===== config.mk =====
export PLATFORM = ihp-sg13g2
export DESIGN_NAME = serial_alu
export DESIGN_NICKNAME = d
export VERILOG_FILES = /design/src/rtl/serial_alu_pkg.sv /design/src/rtl/alu_slice.sv /design/src/rtl/serial_alu.sv
export SDC_FILE = /design/constraint.sdc
export NUM_CORES = 1
export LEC_CHECK = 0
export ABC_AREA = 1
export BUFFER_PORTS_ARGS = -buffer_cell sg13g2_buf_2
export CORE_UTILIZATION = 50
export DETAILED_ROUTE_END_ITERATION = 12
export HOLD_SLACK_MARGIN = 0.02
export PLACE_DENSITY = 0.87
export SETUP_SLACK_MARGIN = 0.1
export SLEW_MARGIN = 20
export SYNTH_ARGS = -nofsm -noshare
export SYNTH_HDL_FRONTEND = slang
export SYNTH_SLANG_ARGS = --single-unit

===== constraint.sdc =====
create_clock -name clk -period 1 [get_ports clk]
set_clock_uncertainty 0.15 [all_clocks]
set_input_delay 0.15 -clock clk [delete_from_list [all_inputs] [get_ports clk]]
set_output_delay 0.15 -clock clk [all_outputs]
set_load 0.01 [all_outputs]

===== src/rtl/serial_alu_pkg.sv =====
// serial_alu_pkg
//   Shared definitions for the bit-serial ALU: op_code values, FSM state
//   encoding and the helper that picks the carry seeded into the carry
//   register when an operation is accepted.
package serial_alu_pkg;

    typedef enum logic [2:0] {
        OP_ADD   = 3'b000,  // a + b + c_in
        OP_SUB   = 3'b001,  // a + ~b + 1
        OP_AND   = 3'b010,
        OP_OR    = 3'b011,
        OP_XOR   = 3'b100,
        OP_NOTA  = 3'b101,
        OP_PASSA = 3'b110,
        OP_PASSB = 3'b111
    } op_e;

    typedef enum logic [1:0] {
        S_IDLE = 2'd0,
        S_RUN  = 2'd1,
        S_DONE = 2'd2
    } state_e;

    // SUB is a + ~b with the +1 supplied as the initial carry; logic and
    // pass ops start with no carry so c_out ends at 0.
    function automatic logic init_carry(input logic [2:0] op, input logic c_in);
        logic c;
        c = 1'b0;
        if (op == OP_ADD) c = c_in;
        if (op == OP_SUB) c = 1'b1;
        return c;
    endfunction

endpackage


===== src/rtl/alu_slice.sv =====
// alu_slice
//   One-bit combinational ALU datapath used by serial_alu, one bit per clock.
//   Ports:
//     a, b     : operand bits
//     c_in     : carry into this bit (from the carry register)
//     op_code  : operation select (serial_alu_pkg::op_e values)
//     o        : result bit
//     c_out    : carry out of this bit (0 for logic / pass ops)
module alu_slice
    import serial_alu_pkg::*;
(
    input  logic       a,
    input  logic       b,
    input  logic       c_in,
    input  logic [2:0] op_code,
    output logic       o,
    output logic       c_out
);

    logic bx;

    always_comb begin
        // SUB reuses the adder with B inverted.
        bx    = (op_code == OP_SUB) ? ~b : b;
        o     = 1'b0;
        c_out = 1'b0;
        case (op_code)
            OP_ADD, OP_SUB: begin
                o     = a ^ bx ^ c_in;
                c_out = (a & bx) | (a & c_in) | (bx & c_in);
            end
            OP_AND:   o = a & b;
            OP_OR:    o = a | b;
            OP_XOR:   o = a ^ b;
            OP_NOTA:  o = ~a;
            OP_PASSA: o = a;
            OP_PASSB: o = b;
            default: begin
                o     = 1'b0;
                c_out = 1'b0;
            end
        endcase
    end

endmodule


===== src/rtl/serial_alu.sv =====
// serial_alu
//   Bit-serial ALU: operands are latched with start, processed LSB first one
//   bit per clock through alu_slice, and the result plus flags are committed
//   to registered outputs on entry to DONE.
//   Ports:
//     clk, rst_n           : clock, asynchronous active-low reset
//     start                : begin an operation (honoured only in IDLE/DONE)
//     a, b, c_in, op_code  : operands, carry-in, op select (sampled with start)
//     busy                 : high in RUN
//     done                 : one-cycle pulse in DONE
//     o, p, z, c_out       : result, parity, zero flag, final carry
//   Timing: the start edge latches operands, the next WIDTH edges process
//   one bit each, and one further edge commits the result, so done rises
//   WIDTH+1 edges after the start edge.
module serial_alu
    import serial_alu_pkg::*;
#(
    parameter int WIDTH = 8
) (
    input  logic             clk,
    input  logic             rst_n,
    input  logic             start,
    input  logic [WIDTH-1:0] a,
    input  logic [WIDTH-1:0] b,
    input  logic             c_in,
    input  logic [2:0]       op_code,
    output logic             busy,
    output logic             done,
    output logic [WIDTH-1:0] o,
    output logic             p,
    output logic             z,
    output logic             c_out
);

    localparam int                CNT_W    = $clog2(WIDTH);
    localparam logic [CNT_W-1:0] LAST_BIT = CNT_W'(WIDTH - 1);

    state_e           state_q;
    logic [WIDTH-1:0] a_q, b_q, res_q;
    logic [2:0]       op_q;
    logic             carry_q;
    logic [CNT_W-1:0] cnt_q;
    logic             last_q;   // all WIDTH bits processed; next RUN edge commits

    logic bit_d, carry_d;

    alu_slice u_slice (
        .a       (a_q[0]),
        .b       (b_q[0]),
        .c_in    (carry_q),
        .op_code (op_q),
        .o       (bit_d),
        .c_out   (carry_d)
    );

    always_ff @(posedge clk or negedge rst_n) begin
        if (!rst_n) begin
            state_q <= S_IDLE;
            busy    <= 1'b0;
            done    <= 1'b0;
            o       <= '0;
            p       <= 1'b0;
            z       <= 1'b0;
            c_out   <= 1'b0;
            a_q     <= '0;
            b_q     <= '0;
            res_q   <= '0;
            op_q    <= '0;
            carry_q <= 1'b0;
            cnt_q   <= '0;
            last_q  <= 1'b0;
        end else begin
            case (state_q)
                S_IDLE, S_DONE: begin
                    done <= 1'b0;
                    if (start) begin
                        a_q     <= a;
                        b_q     <= b;
                        op_q    <= op_code;
                        carry_q <= init_carry(op_code, c_in);
                        cnt_q   <= '0;
                        last_q  <= 1'b0;
                        state_q <= S_RUN;
                        busy    <= 1'b1;
                    end else begin
                        state_q <= S_IDLE;
                        busy    <= 1'b0;
                    end
                end
                S_RUN: begin
                    if (last_q) begin
                        state_q <= S_DONE;
                        busy    <= 1'b0;
                        done    <= 1'b1;
                        o       <= res_q;
                        p       <= ^res_q;
                        z       <= (res_q == '0);
                        c_out   <= carry_q;
                    end else begin
                        // Result bits enter at the MSB so the word is in
                        // place after WIDTH shifts.
                        a_q     <= a_q >> 1;
                        b_q     <= b_q >> 1;
                        res_q   <= {bit_d, res_q[WIDTH-1:1]};
                        carry_q <= carry_d;
                        // Counter holds at its last value rather than wrapping.
                        if (cnt_q == LAST_BIT) last_q <= 1'b1;
                        else                   cnt_q  <= cnt_q + CNT_W'(1);
                    end
                end
                default: begin
                    state_q <= S_IDLE;
                    busy    <= 1'b0;
                    done    <= 1'b0;
                end
            endcase
        end
    end

endmodule


==> flow_summary.ini, run 1 <==
[place]
place_ws_ns = -0.0709
port_buffers = 35
place_congestion = 0.464
hpwl_mm = 5.23

[logic_synthesis]
netlist_instances = 238
synth-main-ff-cell = dfrbpq_1
syn_avg_cell_area_sq_um = 16.0
ys_types = 19
ys_seq_area_share_pct = 57.7
yosysWarnings = 1
synthesis.area_sq_um = 3820
synth_seq_cells = 45
syn-num-nets = 261

[drt]
first_iter_violations = 204
viasPerCell = 6.43
dr.pass1.iters = 4
drcViolationCount = 0
vias = 2284
drt_wl_total_mm = 10.5
wire_per_inst_um = 29.5
antenna_left = 0

[timing]
grt_setup_unrepaired = true
fin_crit_ns = 1.18
timing.fmax_ghz = 0.845
fin_setup_tns_ns = -4.77
final.setup.worst_slack_ns = -0.183
hold_viol_final = 0
drv_slew = 0
setup_viol = 41
tightest_slew_ns = 0.218
drv_fanout = 0
relSlewSlack_pct = 91.3
post-route-period-util_pct = 118

[cells_and_area]
area_delta_synth_final_pct = 47.4
final_cell_mix = 43 x buf_2, 42 x dfrbpq_1, 38 x o21ai_1
finish.net_count = 373
fillers = 234
multi_input_area_sq_um = 1560
final_util_pct = 77.9
n_antenna_cell = 0
layout-drive-gt1-share_pct = 35.2
layout_commonest_cell = buf_2
regArea_sq_um = 2210

[critical_path]
end_kind = flip-flop
worst_path_largest_cell_delay_ns = 0.20
critPathLaunchType = flip-flop
arrival_ns = 1.12
r2r_slack_ns = -0.18
cp_common_cell = nor2_2
path_class = reg -> reg
cp_max_fo = 7
worstPathRequired_ns = 0.94
cp-startpoint = state_q[0]
worstPathCellList = inv_2 -> nor2_2 -> inv_2 -> nor2_2 -> nor2_2 -> buf_8 -> a21o_1 -> a22oi_1
reg2reg_from = state_q[0]
crit_slowest_cell = dfrbpq_2

[pwr]
p_leak_uw = 0.166
power_frac_seq_pct = 42.1
switchingPower_uw = 3230
p_comb_share_pct = 49.3
p_int_uw = 6530
sw_frac_of_total_pct = 33.1
p_per_area_nw_per_um2 = 1730
ir_drop_uv = 19200
clkPwrFrac_pct = 8.6

[global_routing]
grt_pass1_vias = 2167
grt.total_usage_pct = 8.66
grt_max_degree = 9
antenna_found_initial = 0
grt_pass1_wl_mm = 14.0
overflow = 0

[status]
status = finished, violations left
violations = setup timing

[floorplan]
io_pins = 36
die_height_um = 122
core_area_sq_um = 7220
start_util_pct = 52.8
row_count = 22
dieArea_sq_um = 15000
chipWidth_um = 122
tap_cells = 0

[clocking]
cts_root_buffer = buf_4
clock-sinks = 45
cts_buffer_depth = 2
clk_pin_slew_worst_paths_ns = 0.05
cts_buffers = 9
cts_tree = done
h-tree-depth = 3
clk_latency_ns = 0.23

[job]
max_cap_viol_count = 0

[min_path]
hold_class = in -> async
==> sequential cells by signal, indices dropped and copies added, names as in the netlist <==
register,cells
res_q,8
z,1
o,8
carry_q,1
cnt_q,3
last_q,1
a_q,8
p,1
op_q,3
b_q,8
state_q,1
done,1
c_out,1
==> critical path, delay by kind of cell (launching register included) <==
kind	cells	cell delay [ns]
AOI/OAI and AO/OA	2	0.23
buffers and inverters	3	0.21
DFF	1	0.20
and+or+nand+nor	3	0.25
==> power by group through the flow <==
| stage | registers (uW) | clock network (uW) | logic (uW) |
|---|---|---|---|
| after floorplan | 4010 | 0 | 1800 |
| after global placement | 4000 | 0 | 2820 |
| after detailed placement | 4030 | 0 | 2930 |
| after CTS | 4030 | 796 | 3690 |
| after global routing | 4170 | 902 | 5130 |
| final | 4110 | 840 | 4800 |
==> cells in the mapped netlist (2+ instances only) <==
master,number,share of area (%)
a21o_1,2,0.67
a21oi_1,20,4.8
buf_1,6,1.1
buf_2,3,0.71
dfrbpq_1,45,58
inv_1,24,3.4
nand2_1,37,7.0
nand2b_1,15,3.6
nand3_1,6,1.4
nor2_1,23,4.4
nor2_2,3,0.86
nor3_1,4,0.95
o21ai_1,38,9.0
xnor2_1,7,2.7
==> repair_timing <==
action | CTS | global route
setup buffers | 7 | 6
endpoints found under the setup margin | 44 | 47
pin swaps | 5 | 4
hold buffers | 19 | 1
cloned | 0 | 0
endpoints found under the hold margin | 19 | 4
gates resized for setup | 41 | 35
==> stage by stage <==
step | instance area [sq um] | cells | total power, uW | hold slack, ns
after global routing | 5630 | 355 | 10200 | 0.0666
after detailed placement | 4540 | 306 | 6960 | 0.130
final | 5630 | 355 | 9750 | 0.0820
after CTS | 5330 | 348 | 8510 | 0.0242
after global placement | 4540 | 306 | 6810 | 0.125
after floorplan | 3830 | 238 | 5810 | 0.0970
==> layout make-up <==
type | instances | area share [%]
Clock inverter | 3 | 0.290
Sequential cell | 45 | 39.3
Inverter | 24 | 2.48
Multi-Input combinational cell | 160 | 27.8
Clock buffer | 13 | 2.84
Timing Repair Buffer | 110 | 27.3
==> per-layer routing <==
layer   up-vias  track usage, %  wire length, um
Metal1     1049               -                -
Metal2     1063            24.0             5480
Metal5        -               0               70
Metal3      166            11.5             3820
Metal4        6           0.800             1090
==> final timing paths <==
check	endpoint	cells past startpoint
setup / recovery	carry_q	8
setup reg to reg	carry_q	8
max in group asynchronous	b_q[6]	2
hold / removal	done	2
hold reg to reg	b_q[1]	2
min in group clk	carry_q	4
==> cell families after synthesis <==
group	share of synthesized area [%]
AOI/OAI and AO/OA	15.1
xor gates and xnor gates	2.66
buffers and inverters	5.28
DFF	57.7
muxes	0.475
and+or+nand+nor	18.7
Note: power is estimated with default switching activity, not from simulation.
==> run 2: changes to the inputs <==
Settings changed: CTS_BUF_LIST set to sg13g2_buf_4 sg13g2_buf_8.
==> flow_summary.ini, run 2 (same netlist as run 1, synthesis figures left out) <==
[pwr]
switchingPower_uw = 3330
p_leak_uw = 0.158
sw_frac_of_total_pct = 33.1
clkPwrFrac_pct = 7.9
p_per_area_nw_per_um2 = 1720
finalPower_uw = 10100
p_int_uw = 6750
power_frac_seq_pct = 41.2
ir_drop_uv = 11000
p_comb_share_pct = 50.9

[floorplan]
die_height_um = 122
dieArea_sq_um = 15000
chipWidth_um = 122
core_area_sq_um = 7220
io_pins = 36
tap_cells = 0
row_count = 22
start_util_pct = 52.8

[global_routing]
antenna_found_initial = 0
grt_pass1_wl_mm = 14.1
grt.total_usage_pct = 8.70
overflow = 0
grt_pass1_vias = 2201
grt_max_degree = 9

[place]
dpl-instance-area_sq_um = 4540
place_congestion = 0.464
port_buffers = 35
hpwl_mm = 5.23

[timing]
fin_setup_tns_ns = -5.19
relSlewSlack_pct = 92.1
drv_fanout = 0
fin_crit_ns = 1.24
hold_viol_final = 0
grt_setup_unrepaired = true
tightest_slew_ns = 0.198
final.setup.worst_slack_ns = -0.241
drv_slew = 0
post-route-period-util_pct = 124
setup_viol = 42
timing.fmax_ghz = 0.806

[cells_and_area]
layout_commonest_cell = buf_2
multi_input_area_sq_um = 1650
finish.net_count = 376
regArea_sq_um = 2210
final_util_pct = 81.1
n_antenna_cell = 0
fillers = 215
final_cell_area_sq_um = 5860
layout-drive-gt1-share_pct = 41.9
area_delta_synth_final_pct = 53.5
final_cell_mix = 43 x buf_2, 42 x dfrbpq_1, 38 x o21ai_1

[drt]
drt_wl_total_mm = 10.6
dr.pass1.iters = 4
vias = 2305
viasPerCell = 6.44
antenna_left = 0
wire_per_inst_um = 29.5
first_iter_violations = 186
drcViolationCount = 0

[clocking]
clock-sinks = 45
cts_buffer_depth = 2
cts_root_buffer = buf_4
cts_buffers = 9
h-tree-depth = 3
cts_tree = done
clk_pin_slew_worst_paths_ns = 0.05
clk_latency_ns = 0.24

[status]
violations = setup timing
status = finished, violations left

[critical_path]
path_class = reg -> reg
arrival_ns = 1.20
critPathLaunchType = flip-flop
worstPathRequired_ns = 0.96
cp_max_fo = 6
end_kind = flip-flop

[min_path]
hold_class = in -> reg

[job]
max_cap_viol_count = 0
## run 2: cell count changes in the layout (fill, tap and decap cells not counted), moves of 3 or more
cell / change
a21oi_1: -6
a21oi_2: +6
buf_1: -4
buf_16: +3
inv_1: +3
nand2_1: -5
nand2_2: +5
nor2_1: -10
nor2_2: +10
## run 2: cell type report
class	count	area share, %
sequential	45	37.7
timing repair buffer	113	28.7
multi-input combinational	160	28.2
inverter	24	2.48
clock buffer	9	2.23
clock inverter	7	0.650
## run 2: critical path, stage by stage, from the launching register on
cell and delay (ns):
dfrbpq_2 0.21, inv_4 0.03, nor2_2 0.07, inv_2 0.05
nor2_2 0.10, nor2_2 0.12, buf_2 0.11, nor2_2 0.09
a21oi_2 0.09, a21oi_2 0.08
## run 2: metal layers
layer,vias up,routed length (um),global-route usage [%],part of all wire (%)
Metal3,162,4150,12.1,39
Metal4,4,1040,0.736,9.8
Metal2,1088,5380,23.4,51
Metal5,-,9,0,0.085
Metal1,1051,-,-,-
## run 2: worst paths after layout
kind                            start        to  slack, ns  cells past startpoint
max                        state_q[0]  cnt_q[0]      -0.24                      9
min                        op_code[2]   carry_q       0.05                      4
max reg2reg                state_q[0]  cnt_q[0]      -0.24                      9
min reg2reg                    a_q[6]    a_q[6]       0.15                      2
max in group asynchronous       rst_n    b_q[0]       0.18                      2
min in group asynchronous       rst_n      done       0.08                      2
## run 2: stage by stage
stage          worst slack [ns]  std cells  hold WS, ns
6_report                 -0.241        358       0.0542
5_1_grt                  -0.328        358       0.0300
4_1_cts                 -0.0702        347       0.0236
3_5_place_dp            -0.0709        306        0.130
3_3_place_gp            0.00864        306        0.125
2_1_floorplan           -0.0599        238       0.0970
## run 2: timing repair
item,in CTS,in global routing
setup buffers,6,10
pin swaps,5,11
hold buffers,19,1
hold endpoints to repair,19,4
endpoints found under the setup margin,44,47
resized for setup,44,65
## run 2: power groups by stage
stage	clock network (uW)	registers (uW)	logic, uW
floorplan	0	4010	1800
global placement	0	4000	2820
detailed placement	0	4030	2930
CTS	767	4030	3730
global route	872	4210	5470
finish	796	4150	5130
==> run 3: changes to the inputs <==
Settings changed: CORE_MARGIN set to 30, REMOVE_ABC_BUFFERS set to 1, SKIP_CTS_REPAIR_TIMING set to 1.
==> flow_summary.ini, run 3 (same netlist as run 1, synthesis figures left out) <==
[status]
status = finished, violations left
violations = setup timing

[timing]
tightest_slew_ns = 0.263
fin_crit_ns = 1.18
drv_fanout = 0
setup_viol = 40
drv_slew = 0
hold_viol_final = 0
post-route-period-util_pct = 118
final.setup.worst_slack_ns = -0.185
grt_setup_unrepaired = true
relSlewSlack_pct = 89.5
timing.fmax_ghz = 0.844

[place]
port_buffers = 35
hpwl_mm = 5.63
place_congestion = 0.498
place_ws_ns = -0.0766

[cells_and_area]
multi_input_area_sq_um = 1630
layout-drive-gt1-share_pct = 39.1
final_cell_mix = 45 x buf_2, 43 x dfrbpq_1, 38 x o21ai_1
layout_commonest_cell = buf_2
n_antenna_cell = 0
finish.net_count = 365
regArea_sq_um = 2210
fillers = 276
area_delta_synth_final_pct = 41.9

[floorplan]
io_pins = 36
dieArea_sq_um = 21700
start_util_pct = 50.5
core_area_sq_um = 7550
row_count = 23
chipWidth_um = 147
die_height_um = 147
tap_cells = 0

[global_routing]
antenna_found_initial = 0
grt_pass1_wl_mm = 11.1
grt_pass1_vias = 1796
grt.total_usage_pct = 4.53
grt_max_degree = 9
overflow = 0

[critical_path]
crit_family = simple AND/OR/NAND/NOR gates
worstPathRequired_ns = 0.95
path_class = reg -> reg
critPathLaunchType = flip-flop
cp_max_fo = 3
crit_slowest_cell = dfrbpq_1
worstPathCellList = inv_2 -> nor2_2 -> nand3_1 -> nand3_1 -> nand2_1 -> nand2_1 -> nand3_1 -> a21oi_1
crit_buf_inv = 1
arrival_ns = 1.14
cp_common_cell = nand3_1
worst_path_largest_cell_delay_ns = 0.21
end_kind = flip-flop

[job]
max_cap_viol_count = 0

[drt]
viasPerCell = 6.27
first_iter_violations = 155
wire_per_inst_um = 28.1
vias = 2149
drcViolationCount = 0
dr.pass1.iters = 4
drt_wl_total_mm = 9.64
antenna_left = 0

[clocking]
cts_root_buffer = buf_4
cts_tree = done
clk_latency_ns = 0.23
clk_pin_slew_worst_paths_ns = 0.05
cts_buffers = 9
h-tree-depth = 3
clock-sinks = 45
cts_buffer_depth = 2

[pwr]
p_leak_uw = 0.192
ir_drop_uv = 17800
finalPower_uw = 9310
p_per_area_nw_per_um2 = 1720

[min_path]
hold_class = in -> reg
run 3: cell types whose count changed in the layout (fill, tap and decap cells not counted), sizes merged:
cell | before | now
buf | 102 | 96
dlygate4sd3 | 20 | 15
inv | 31 | 27
run 3: final cells by class:
type,instances,share of cell area (%)
sequential,45,40.8
multi-input combinational,160,30.1
timing repair buffer,102,23.9
inverter,24,2.55
clock buffer,9,2.41
clock inverter,3,0.301
run 3: path summary, 6_finish.rpt:
check / startpoint / to / slack, ns / depth (start not counted)
hold reg to reg: a_q[5] / a_q[5] / 0.15 / 2
setup reg to reg: op_q[0] / res_q[7] / -0.18 / 8
hold / removal: b[0] / b_q[0] / 0.01 / 3
max in group asynchronous: rst_n / res_q[6] / 0.22 / 2
min in group asynchronous: rst_n / b_q[0] / 0.11 / 2
setup / recovery: op_q[0] / res_q[7] / -0.18 / 8
run 3: worst min-delay path, cell delays in order:
cell and delay, ns:
buf_2 0.06, o21ai_1 0.10, o21ai_1 0.05
run 3: per-stage QoR:
step | std cells | hold WS (ns) | cell area, sq um | utilization, % | TNS [ns]
6_report | 343 | 0.0134 | 5420 | 71.7 | -3.60
5_1_grt | 343 | 0.0113 | 5420 | 71.7 | -5.21
4_1_cts | 322 | -0.0712 | 4650 | 61.6 | -1.63
3_5_place_dp | 310 | 0.128 | 4510 | 59.7 | -1.15
3_3_place_gp | 310 | 0.124 | 4510 | 59.7 | -0.160
2_1_floorplan | 229 | 0.0970 | 3750 | - | -25.86
run 3: routing by layer:
metal	vias up	wire length [um]	global-route usage [%]
Metal5	-	39	0
Metal4	3	749	0
Metal3	111	3620	6.65
Metal2	1013	5230	12.1
Metal1	1022	-	-
run 3: power breakdown:
group | switching (uW) | internal, uW
clock network | 433 | 341
logic | 2210 | 2210
registers | 439 | 3680
